### config.mk
export PLATFORM = asap7
export DESIGN_NAME = data_mem_arbiter
export DESIGN_NICKNAME = d
export VERILOG_FILES = /design/src/rtl/data_mem_arbiter_pkg.sv /design/src/rtl/data_mem_arbiter_starve.sv /design/src/rtl/data_mem_arbiter.sv
export SDC_FILE = /design/constraint.sdc
export NUM_CORES = 1
export LEC_CHECK = 0
export BUFFER_PORTS_ARGS = -buffer_cell BUFx2_ASAP7_75t_R
export CAP_MARGIN = 10
export CORE_MARGIN = 1.5
export CORE_UTILIZATION = 35
export CORNER = TC
export DETAILED_ROUTE_END_ITERATION = 12
export HOLD_SLACK_MARGIN = 3.0
export PLACE_DENSITY = 0.66
export SLEW_MARGIN = 10
export SYNTH_ARGS = -nofsm -noshare
export SYNTH_HDL_FRONTEND = slang
export SYNTH_SLANG_ARGS = --single-unit
### constraint.sdc
# times in ps, capacitances in fF
create_clock -name clk -period 480 [get_ports clk]
set_clock_uncertainty 20 [all_clocks]
set_input_delay 24 -clock clk [delete_from_list [all_inputs] [get_ports clk]]
set_output_delay 24 -clock clk [all_outputs]
set_load 1 [all_outputs]
### src/rtl/data_mem_arbiter_pkg.sv
// Purpose: shared constants and request bundle for the data-memory arbiter.
// Latency: n/a (types and constants only).
// Backpressure: n/a.
package data_mem_arbiter_pkg;

  localparam logic PORT_CPU = 1'b0;
  localparam logic PORT_DMA = 1'b1;

  localparam int          DMEM_WORDS      = 4096;
  localparam logic [15:0] DMEM_ADDR_LIMIT = 16'h2000;

  // One requester's access, as seen by the memory mux.
  typedef struct packed {
    logic        we;
    logic [15:0] addr;
    logic [15:0] wdata;
  } mem_req_t;

endpackage

### src/rtl/data_mem_arbiter_starve.sv
// Purpose: counts port-0 wins while port 1 waits and forces a port-1 grant at the limit.
// Latency: force1 is combinational from the registered count.
// Backpressure: none; the count clears whenever port 1 is served or stops asking.
module data_mem_arbiter_starve
  import data_mem_arbiter_pkg::*;
#(
  parameter int MAX_CONSEC = 4
) (
  input  logic clk,
  input  logic rst_n,
  input  logic req1,
  input  logic gnt0,
  input  logic gnt1,
  output logic force1
);

  logic [3:0] cnt;

  assign force1 = req1 & (cnt == 4'(MAX_CONSEC));

  // Track how many times in a row port 1 has been passed over.
  always_ff @(posedge clk or negedge rst_n) begin
    if (!rst_n) begin
      cnt <= '0;
    end else if (gnt1 || !req1) begin
      cnt <= '0;
    end else if (gnt0) begin
      cnt <= cnt + 4'd1;
    end
  end

endmodule

### src/rtl/data_mem_arbiter.sv
// Purpose: shares the single-port data memory between the CPU (port 0) and the DMA (port 1).
// Latency: grant and memory drive are combinational; read data returns one cycle after grant.
// Backpressure: requesters hold req until gnt; port 0 has priority, port 1 is forced after MAX_CONSEC losses.
module data_mem_arbiter
  import data_mem_arbiter_pkg::*;
#(
  parameter int          MAX_CONSEC = 4,
  parameter logic [15:0] ADDR_LIMIT = DMEM_ADDR_LIMIT
) (
  input  logic        clk,
  input  logic        rst_n,
  input  logic        req0,
  input  logic        we0,
  input  logic [15:0] addr0,
  input  logic [15:0] wdata0,
  output logic        gnt0,
  output logic        rvalid0,
  output logic [15:0] rdata0,
  input  logic        req1,
  input  logic        we1,
  input  logic [15:0] addr1,
  input  logic [15:0] wdata1,
  output logic        gnt1,
  output logic        rvalid1,
  output logic [15:0] rdata1,
  output logic        err,
  output logic        mem_we,
  output logic [15:0] mem_addr,
  output logic [15:0] mem_wdata,
  input  logic [15:0] mem_rdata
);

  mem_req_t    req_p0;
  mem_req_t    req_p1;
  mem_req_t    req_sel;
  logic        req0_act;
  logic        req1_act;
  logic        force1;
  logic        any_gnt;
  logic        in_range;
  logic        rd_vld_q;
  logic        rd_owner_q;
  logic        rd_inr_q;
  logic [15:0] rd_dat;
  logic [15:0] rdata0_q;
  logic [15:0] rdata1_q;

  // Grants are held off while reset is asserted so nothing reaches the memory.
  assign req0_act = req0 & rst_n;
  assign req1_act = req1 & rst_n;

  data_mem_arbiter_starve #(
    .MAX_CONSEC(MAX_CONSEC)
  ) u_starve (
    .clk   (clk),
    .rst_n (rst_n),
    .req1  (req1_act),
    .gnt0  (gnt0),
    .gnt1  (gnt1),
    .force1(force1)
  );

  assign gnt1    = req1_act & (~req0_act | force1);
  assign gnt0    = req0_act & ~gnt1;
  assign any_gnt = gnt0 | gnt1;

  // With no grant the mux rests on port 0; mem_we keeps the memory untouched.
  assign req_p0  = {we0, addr0, wdata0};
  assign req_p1  = {we1, addr1, wdata1};
  assign req_sel = gnt1 ? req_p1 : req_p0;

  assign in_range  = (req_sel.addr < ADDR_LIMIT);
  assign mem_we    = any_gnt & req_sel.we & in_range;
  assign mem_addr  = req_sel.addr;
  assign mem_wdata = req_sel.wdata;

  // Remember who issued this cycle's read so the next cycle's memory data can be steered.
  always_ff @(posedge clk or negedge rst_n) begin
    if (!rst_n) begin
      rd_vld_q   <= 1'b0;
      rd_owner_q <= PORT_CPU;
      rd_inr_q   <= 1'b0;
    end else begin
      rd_vld_q   <= any_gnt & ~req_sel.we;
      rd_owner_q <= gnt1 ? PORT_DMA : PORT_CPU;
      rd_inr_q   <= in_range;
    end
  end

  // Out-of-range reads still complete, but return zero rather than aliased memory.
  assign rd_dat  = rd_inr_q ? mem_rdata : 16'h0000;
  assign rvalid0 = rd_vld_q & (rd_owner_q == PORT_CPU);
  assign rvalid1 = rd_vld_q & (rd_owner_q == PORT_DMA);
  assign rdata0  = rvalid0 ? rd_dat : rdata0_q;
  assign rdata1  = rvalid1 ? rd_dat : rdata1_q;

  // Keep each port's last returned word visible between reads.
  always_ff @(posedge clk or negedge rst_n) begin
    if (!rst_n) begin
      rdata0_q <= 16'h0000;
      rdata1_q <= 16'h0000;
    end else begin
      if (rvalid0) rdata0_q <= rd_dat;
      if (rvalid1) rdata1_q <= rd_dat;
    end
  end

  // Any granted out-of-range access latches the error until reset.
  always_ff @(posedge clk or negedge rst_n) begin
    if (!rst_n) begin
      err <= 1'b0;
    end else if (any_gnt && !in_range) begin
      err <= 1'b1;
    end
  end

endmodule

==> impl_metrics.ini, run 1 <==
[yosys]
ys.warnings.count = 1
ys_seq_area_frac = 0.456
synthArstFlopShare = 1.00
yosys.area.top_type = DFFASRHQNx1
synth_top_cell_area_share = 0.456
netlist_instances = 239
syn_area_per_cell_um2 = 0.139
synthTopCellsByArea = DFFASRHQNx1, AO21x1, OA21x2
ys_types = 22
synth_seq_cells = 40
synth_top_flop_cell = DFFASRHQNx1
netlist_area_um2 = 33.2

[drt]
viasPerCell = 6.06
drt-initial-drc-count = 90
m3_length_um = 442
m4_length_um = 122
wl_m2_um = 303
wl_per_cell_um = 1.85
drc_errors = 0
vias = 3199
detail-route-antenna-nets = 0
highest_layer = M5
dr.pass1.iters = 3
totalWireLength_um = 979

[min_path]
worstHoldPathType = in -> reg
holdPathStages = 6

[timing]
finalCritPeriodShare = 0.833
tightest_slew_ps = 227
relSlewSlack = 0.292
max_freq_mhz = 2500
slew_violations = 0
min_period_ps = 400
report.final.hold_viol_count = 0
fin_tns_setup_ps = 0
timing.final.ws_setup_ps = 80.0
setup_violations = 0
grt_setup_unrepaired = false

[clock_tree]
worstSkewPairLatency_ps = 52
numCtsBuffers = 5
numClockSinks = 40
cts_buffer_depth = 2
clk_pin_slew_ps = 34
cts-root-buf = BUFx2
h-tree-depth = 2
tritoncts = built

[cells_and_area]
syn_to_final_growth_pct = 51.2
num-nets-final = 544
drive_gt1_frac = 0.552
multiInputGateArea_um2 = 16.2
final_cell_mix = BUFx2, AO21x1, DFFASRHQNx1, TIEHIx1, NOR2x1
n_antenna_cell = 0
final_common_cell = BUFx2
seqCellArea_um2 = 15.2
fillers = 516

[die]
num_rows = 35
coreArea_um2 = 91.9
die_height_um = 12.7
die_area_um2 = 162
start_util = 0.362
die_w_um = 12.7
ioPinCount = 156

[grt]
overflow = 0
grt_pass1_wl_um = 1530
grt_pass1_vias = 3200
grt_max_degree = 48
grt.total_usage = 0.0717

[pwr]
vdd_drop_max_mv = 1.30
p_total_w = 0.000188
p_per_area_nw_per_um2 = 3750
cellLeakagePower_nw = 38.1

[placement]
portBuffers = 155
gp_congestion = 0.578
dp_hpwl_um = 779
pre_cts_ws_ps = 139

[critical_path]
reg2reg_setup_slack_ps = 132
worst_ep_required_time_ps = 436
arrival_ps = 356
path_cells = NAND2x1 > OA31x2 > NOR2x1 > AO21x1 > BUFx2
worstSetupEndpointType = output pin
max_stage_delay_ps = 84
critPathLaunchType = register
reg2reg_depth = 7
critPathKind = reg -> out
crit_fanout = 34
cp_slowest_cell = DFFASRHQNx1

[outcome]
status = finished, final reports clean

[job]
drv_cap = 0
worst max-delay path: cells and delay by family (launching register included):
| kind | cells | cell delay, ps |
|---|---|---|
| DFF | 1 | 84 |
| buffers and inverters | 1 | 22 |
| and+or+nand+nor | 2 | 102 |
| AOI/OAI and AO/OA | 2 | 80 |
cell families after synthesis:
kind of cell           count (synthesis)  share of synthesized area
XOR/XNOR                               2                    0.00965
buffers and inverters                 27                     0.0540
other                                  1                    0.00132
flip-flops                            40                      0.456
AO/OA/AOI/OAI                        104                      0.304
AND/OR/NAND/NOR                       65                      0.175
routing by layer:
layer	vias up	track usage
M4	117	0.0416
M7	-	0
M5	0	0.0465
M6	0	0
M1	1213	-
M2	1619	0.128
M3	250	0.139
report_power, final:
part	switching (W)	internal (W)
sequential	0.00000252	0.0000662
combinational	0.0000302	0.0000383
clock	0.0000295	0.0000214
synthesized netlist by cell type, types with 3 or more instances:
master	number
AND4x1	3
OAI21x1	4
OR3x1	3
NOR2x1	34
INVx1	8
AO21x1	64
DFFASRHQNx1	40
AND2x2	17
OA21x2	33
BUFx2	17
NAND2x1	3
per-stage QoR:
stage                     utilization  hold WS, ps  cell area (µm²)  std cells
after floorplan                     -        -17.2             34.9        278
after global placement          0.514         33.0             47.2        488
after detailed placement        0.514         33.8             47.2        488
after CTS                       0.545         3.34             50.1        526
after global routing            0.547         3.40             50.2        528
final                           0.547         5.14             50.2        528
flip-flops by register name (all words and copies together), names as in the netlist:
register / flops
rd_owner_q: 1
rdata0_q: 16
rd_inr_q: 1
rd_vld_q: 1
err: 1
rdata1_q: 16
u_starve.cnt: 4
area by class of cell:
type | instances | share of cell area
Inverter | 8 | 0.00697
Timing Repair Buffer | 192 | 0.280
Clock buffer | 7 | 0.0128
Sequential cell | 40 | 0.302
Multi-Input combinational cell | 171 | 0.323
Tie cell | 40 | 0.0348
Tap cell | 70 | 0.0406
repair_timing:
| item | in CTS | in global routing |
|---|---|---|
| resized for setup | 0 | 0 |
| endpoints found under the hold margin | 79 | 3 |
| hold buffers | 31 | 2 |
| setup buffers | 0 | 0 |
worst paths after layout:
kind / from / endpoint
min in group asynchronous: rst_n / rdata1_q[14]
min reg2reg: err / err
max: u_starve.cnt[1] / mem_wdata[7]
min: addr0[15] / rd_inr_q
max reg2reg: u_starve.cnt[0] / rd_inr_q
max in group asynchronous: rst_n / rdata0_q[13]
No activity file was read; power rests on OpenSTA's default activity.
==> run 2: changes to the inputs <==
==> constraint.sdc (replaced) <==
# times in ps, capacitances in fF
create_clock -name clk -period 400 [get_ports clk]
set_clock_uncertainty 20 [all_clocks]
set_input_delay 20 -clock clk [delete_from_list [all_inputs] [get_ports clk]]
set_output_delay 20 -clock clk [all_outputs]
set_load 1 [all_outputs]
==> run 2 against run 1 <==
Power increased by 22%. Via count up 2.1%. Combinational power is 25% higher. Core utilization rose by 1.6 points. Critical path type unchanged. Largest cell class unchanged. Largest power group is now combinational cells.
==> impl_metrics.ini, run 2 (synthesis results as in run 1) <==
[timing]
setup_violations = 0
max_freq_mhz = 2620
slew_violations = 0
fin_tns_setup_ps = 0
finalCritPeriodShare = 0.954
relSlewSlack = 0.528
grt_setup_unrepaired = false
tightest_slew_ps = 151
report.final.hold_viol_count = 0
min_period_ps = 382

[grt]
grt_pass1_vias = 3248
grt_pass1_wl_um = 1570
grt.total_usage = 0.0737
grt_max_degree = 48
overflow = 0

[critical_path]
critPathKind = reg -> out
worstSetupEndpointType = output pin
timing.rr.start = u_starve.cnt[1]
worst_ep_required_time_ps = 360
reg2reg_setup_slack_ps = 64
critPathLaunchType = register
max_stage_delay_ps = 79
critPathBufInv = 2
crit_fanout = 40
reg2reg_depth = 7
cp_top_family = flip-flops
cp_slowest_cell = DFFASRHQNx1
arrival_ps = 342
crit_end = mem_we
crit_cells = 6
r2r_end = rd_inr_q
crit_path_start = u_starve.cnt[1]
path_cells = NAND2x1 > OA31x2 > BUFx4 > OR5x1 > AOI221x1 > BUFx2

[placement]
dp.cells = 489
placed_area_um2 = 47.3
dp_hpwl_um = 791
portBuffers = 155
gp_congestion = 0.561

[pwr]
p_per_area_nw_per_um2 = 4440
cellLeakagePower_nw = 39.9
vdd_drop_max_mv = 1.49

[cells_and_area]
num-nets-final = 562
n_antenna_cell = 0
drive_gt1_frac = 0.569
finalNonFillerCells = 546
syn_to_final_growth_pct = 55.5
final_cell_mix = BUFx2, AO21x1, DFFASRHQNx1, TIEHIx1, NOR2x1
design_area_um2 = 51.7
reg.largest.list = rdata0_q (16), rdata1_q (16), u_starve.cnt (4)
fillers = 504
final_common_cell = BUFx2

[drt]
detail-route-antenna-nets = 0
drt-initial-drc-count = 66
vias = 3266
wl_per_cell_um = 1.86
m3_length_um = 472
totalWireLength_um = 1020
viasPerCell = 5.98
dr.pass1.iters = 4
wl_m2_um = 314
drc_errors = 0
m4_length_um = 121

[clock_tree]
h-tree-depth = 2
worstSkewPairLatency_ps = 54
cts-root-buf = BUFx2
numClockSinks = 40
tritoncts = built
clk_pin_slew_ps = 36
numCtsBuffers = 5
cts_buffer_depth = 2

[die]
start_util = 0.362
num_rows = 35
coreArea_um2 = 91.9
die_w_um = 12.7
die_height_um = 12.7
ioPinCount = 156
die_area_um2 = 162

[outcome]
status = finished, final reports clean

[job]
drv_cap = 0

[min_path]
worstHoldPathType = in -> reg
run 2: layout make-up:
class,count,area [µm²],share of cell area
well taps,70,2.04,0.0395
flip-flops and latches,40,15.2,0.294
clock buffers,7,0.642,0.0124
repair buffers,210,15.5,0.300
multi-input cells,171,16.2,0.314
inverters,8,0.350,0.00677
tie cells,40,1.75,0.0339
run 2: worst reg2reg max path, stage by stage, from the launching register on:
cell	delay, ps
DFFASRHQNx1	77
NAND2x1	16
OA31x2	28
BUFx4	48
OR5x1	75
BUFx2	27
NAND2x1	12
BUFx2	20
run 2: timing repair:
| item | in CTS | in global routing |
|---|---|---|
| gates resized for setup | 0 | 1 |
| hold buffers | 47 | 1 |
| endpoints found under the hold margin | 79 | 2 |
| setup buffers | 0 | 2 |
| setup endpoints to repair | 0 | 1 |
run 2: report_power, final:
part / switching, W / leakage, nW / internal (W) / total, W
Combinational: 0.0000373 / 33.3 / 0.0000481 / 0.0000855
Sequential: 0.00000298 / 5.86 / 0.0000795 / 0.0000825
Clock: 0.0000358 / 0.716 / 0.0000256 / 0.0000614
run 2: worst min-delay path by stage:
stage	slack (ps)	end	cells past startpoint	from
floorplan	-21	err	0	rst_n
global placement	29	rd_vld_q	3	we0
detailed placement	31	rd_vld_q	3	we0
CTS	3	rdata0_q[0]	4	mem_rdata[0]
global route	4	u_starve.cnt[1]	4	req1
finish	8	err	4	req0
run 2: through the flow:
stage | power [W] | hold slack [ps] | worst slack [ps] | util
4_1_cts | 0.000231 | 3.43 | 5.52 | 0.560
3_3_place_gp | 0.000163 | 29.5 | 72.6 | 0.515
5_1_grt | 0.000239 | 3.85 | 8.37 | 0.562
2_1_floorplan | 0.000128 | -21.2 | 130 | -
3_5_place_dp | 0.000163 | 30.6 | 67.6 | 0.515
6_report | 0.000229 | 8.46 | 18.5 | 0.562
run 2: per-layer routing:
layer,part of all wire,GRT usage,vias to the layer above
M7,0,0,-
M2,0.31,0.134,1652
M5,0.10,0.0455,0
M4,0.12,0.0404,125
M3,0.47,0.144,240
M1,-,-,1249
M6,0,0,0
==> run 3: changes to the inputs <==
--- a/config.mk
+++ b/config.mk
@@ -7,6 +7,7 @@
 export LEC_CHECK = 0
 export BUFFER_PORTS_ARGS = -buffer_cell BUFx2_ASAP7_75t_R
 export CAP_MARGIN = 10
+export CORE_ASPECT_RATIO = 1.1
 export CORE_MARGIN = 1.5
 export CORE_UTILIZATION = 35
 export CORNER = TC
==> run 3 against run 2 <==
Sequential power barely moved. Critical path depth stayed put. Register-to-register slack improved by 43 ps. Setup slack improved by 9.0 ps. Cell area increased by 0.37%. Combinational power barely moved. Die area hardly changed. Worst hold slack better by 0.33 ps. Power decreased by 0.73%. Final cell count up 0.73%. Sequential cell count did not move.
==> impl_metrics.ini, run 3 (synthesis results as in run 1) <==
[critical_path]
reg2reg_setup_slack_ps = 107
worstSetupEndpointType = output pin
crit_path_start = u_starve.cnt[1]
r2r_end = rd_inr_q
crit_cells = 6
critPathKind = reg -> out
max_stage_delay_ps = 76
arrival_ps = 333
cp_top_family = compound AO/OA/AOI/OAI gates
reg2reg_depth = 6
critPathLaunchType = register
worst_ep_required_time_ps = 360
cp_slowest_cell = DFFASRHQNx1
crit_fanout = 34
timing.rr.start = u_starve.cnt[1]
path_cells = NAND2x1 > OA31x2 > NOR2x1 > BUFx3 > AO21x1 > BUFx2
critPathBufInv = 2

[cells_and_area]
num-nets-final = 562
final_common_cell = BUFx2
drive_gt1_frac = 0.569
final_cell_mix = BUFx2, AO21x1, DFFASRHQNx1, TIEHIx1, NOR2x1
n_antenna_cell = 0
syn_to_final_growth_pct = 56.0
fillers = 517
reg.largest.list = rdata0_q (16), rdata1_q (16), u_starve.cnt (4)

[die]
start_util = 0.360
die_w_um = 12.3
coreArea_um2 = 92.2
die_height_um = 13.2
ioPinCount = 156
die_area_um2 = 162
num_rows = 37

[clock_tree]
numClockSinks = 40
cts_buffer_depth = 2
worstSkewPairLatency_ps = 52
numCtsBuffers = 5
clk_pin_slew_ps = 34
cts-root-buf = BUFx2
tritoncts = built
h-tree-depth = 2

[timing]
finalCritPeriodShare = 0.931
min_period_ps = 373
tightest_slew_ps = 153
report.final.hold_viol_count = 0
relSlewSlack = 0.522
slew_violations = 0
setup_violations = 0
max_freq_mhz = 2680
grt_setup_unrepaired = false
fin_tns_setup_ps = 0

[drt]
drc_errors = 0
dr.pass1.iters = 3
m3_length_um = 423
drt-initial-drc-count = 72
vias = 3200
m4_length_um = 172
totalWireLength_um = 1010
detail-route-antenna-nets = 0
wl_m2_um = 319
wl_per_cell_um = 1.84
viasPerCell = 5.82

[grt]
grt.total_usage = 0.0726
grt_pass1_vias = 3147
overflow = 0
grt_pass1_wl_um = 1530
grt_max_degree = 48

[pwr]
power_frac_clock = 0.263
switching_power_w = 0.0000743
p_per_area_nw_per_um2 = 4390
p_total_w = 0.000228
combPwrFrac = 0.375
seqPwrFrac = 0.362
p_int_w = 0.000153
cellLeakagePower_nw = 39.7
vdd_drop_max_mv = 1.26
swShare = 0.327

[placement]
portBuffers = 155
dp_hpwl_um = 799
gp_congestion = 0.602

[job]
drv_cap = 0

[min_path]
holdPathStages = 4
hold_end = u_starve.cnt[0]
worstHoldPathType = in -> reg
min_from = req1

[outcome]
status = finished, final reports clean
==> run 3: power groups by stage <==
stage          registers, W  clock network [W]  logic [W]
6_report          0.0000824          0.0000598  0.0000855
5_1_grt           0.0000826          0.0000653  0.0000904
4_1_cts           0.0000825          0.0000623  0.0000852
3_5_place_dp      0.0000852                  0  0.0000777
3_3_place_gp      0.0000851                  0  0.0000773
2_1_floorplan     0.0000850                  0  0.0000433
==> run 3: tightest hold or removal path, stage by stage <==
cell and delay, ps:
BUFx2 15, BUFx2 23, BUFx2 24, AND4x1 18
==> run 3: worst max-delay path by stage <==
stage | to | slack, ps
6_report | mem_wdata[6] | 27
5_1_grt | mem_wdata[6] | 10
4_1_cts | mem_wdata[12] | 8
3_5_place_dp | mem_wdata[12] | 74
3_3_place_gp | mem_wdata[4] | 81
2_1_floorplan | rd_inr_q | 130
==> run 3: layout make-up <==
class                   count  area (µm²)  share of cell area
clock buffers               7       0.642              0.0124
inverters                   8       0.350             0.00675
multi-input cells         172        16.4               0.317
flip-flops and latches     40        15.2               0.292
well taps                  74        2.16              0.0416
tie cells                  40        1.75              0.0337
repair buffers            209        15.3               0.296
==> run 3: per-layer routing <==
layer,vias to the layer above,GRT usage,share of wire
M2,1587,0.133,0.32
M6,0,0,0
M3,264,0.130,0.42
M7,-,0,0
M4,97,0.0580,0.17
M5,0,0.0426,0.093
M1,1252,-,-
==> run 3: timing repair <==
item                                   4_1_cts  5_1_grt
endpoints found under the hold margin       79        4
setup buffers                                0        2
gates resized for setup                      0        0
setup endpoints to repair                    0       32
hold buffers                                45        2
==> run 3: through the flow <==
stage | util | worst slack [ps] | hold WS (ps) | instances | instance area [µm²]
2_1_floorplan | - | 130 | -21.2 | 278 | 34.9
3_3_place_gp | 0.514 | 81.1 | 30.9 | 493 | 47.4
6_report | 0.562 | 27.5 | 8.79 | 550 | 51.8
4_1_cts | 0.556 | 7.74 | 3.17 | 545 | 51.3
5_1_grt | 0.562 | 10.0 | 3.68 | 550 | 51.8
3_5_place_dp | 0.514 | 73.7 | 31.6 | 493 | 47.4
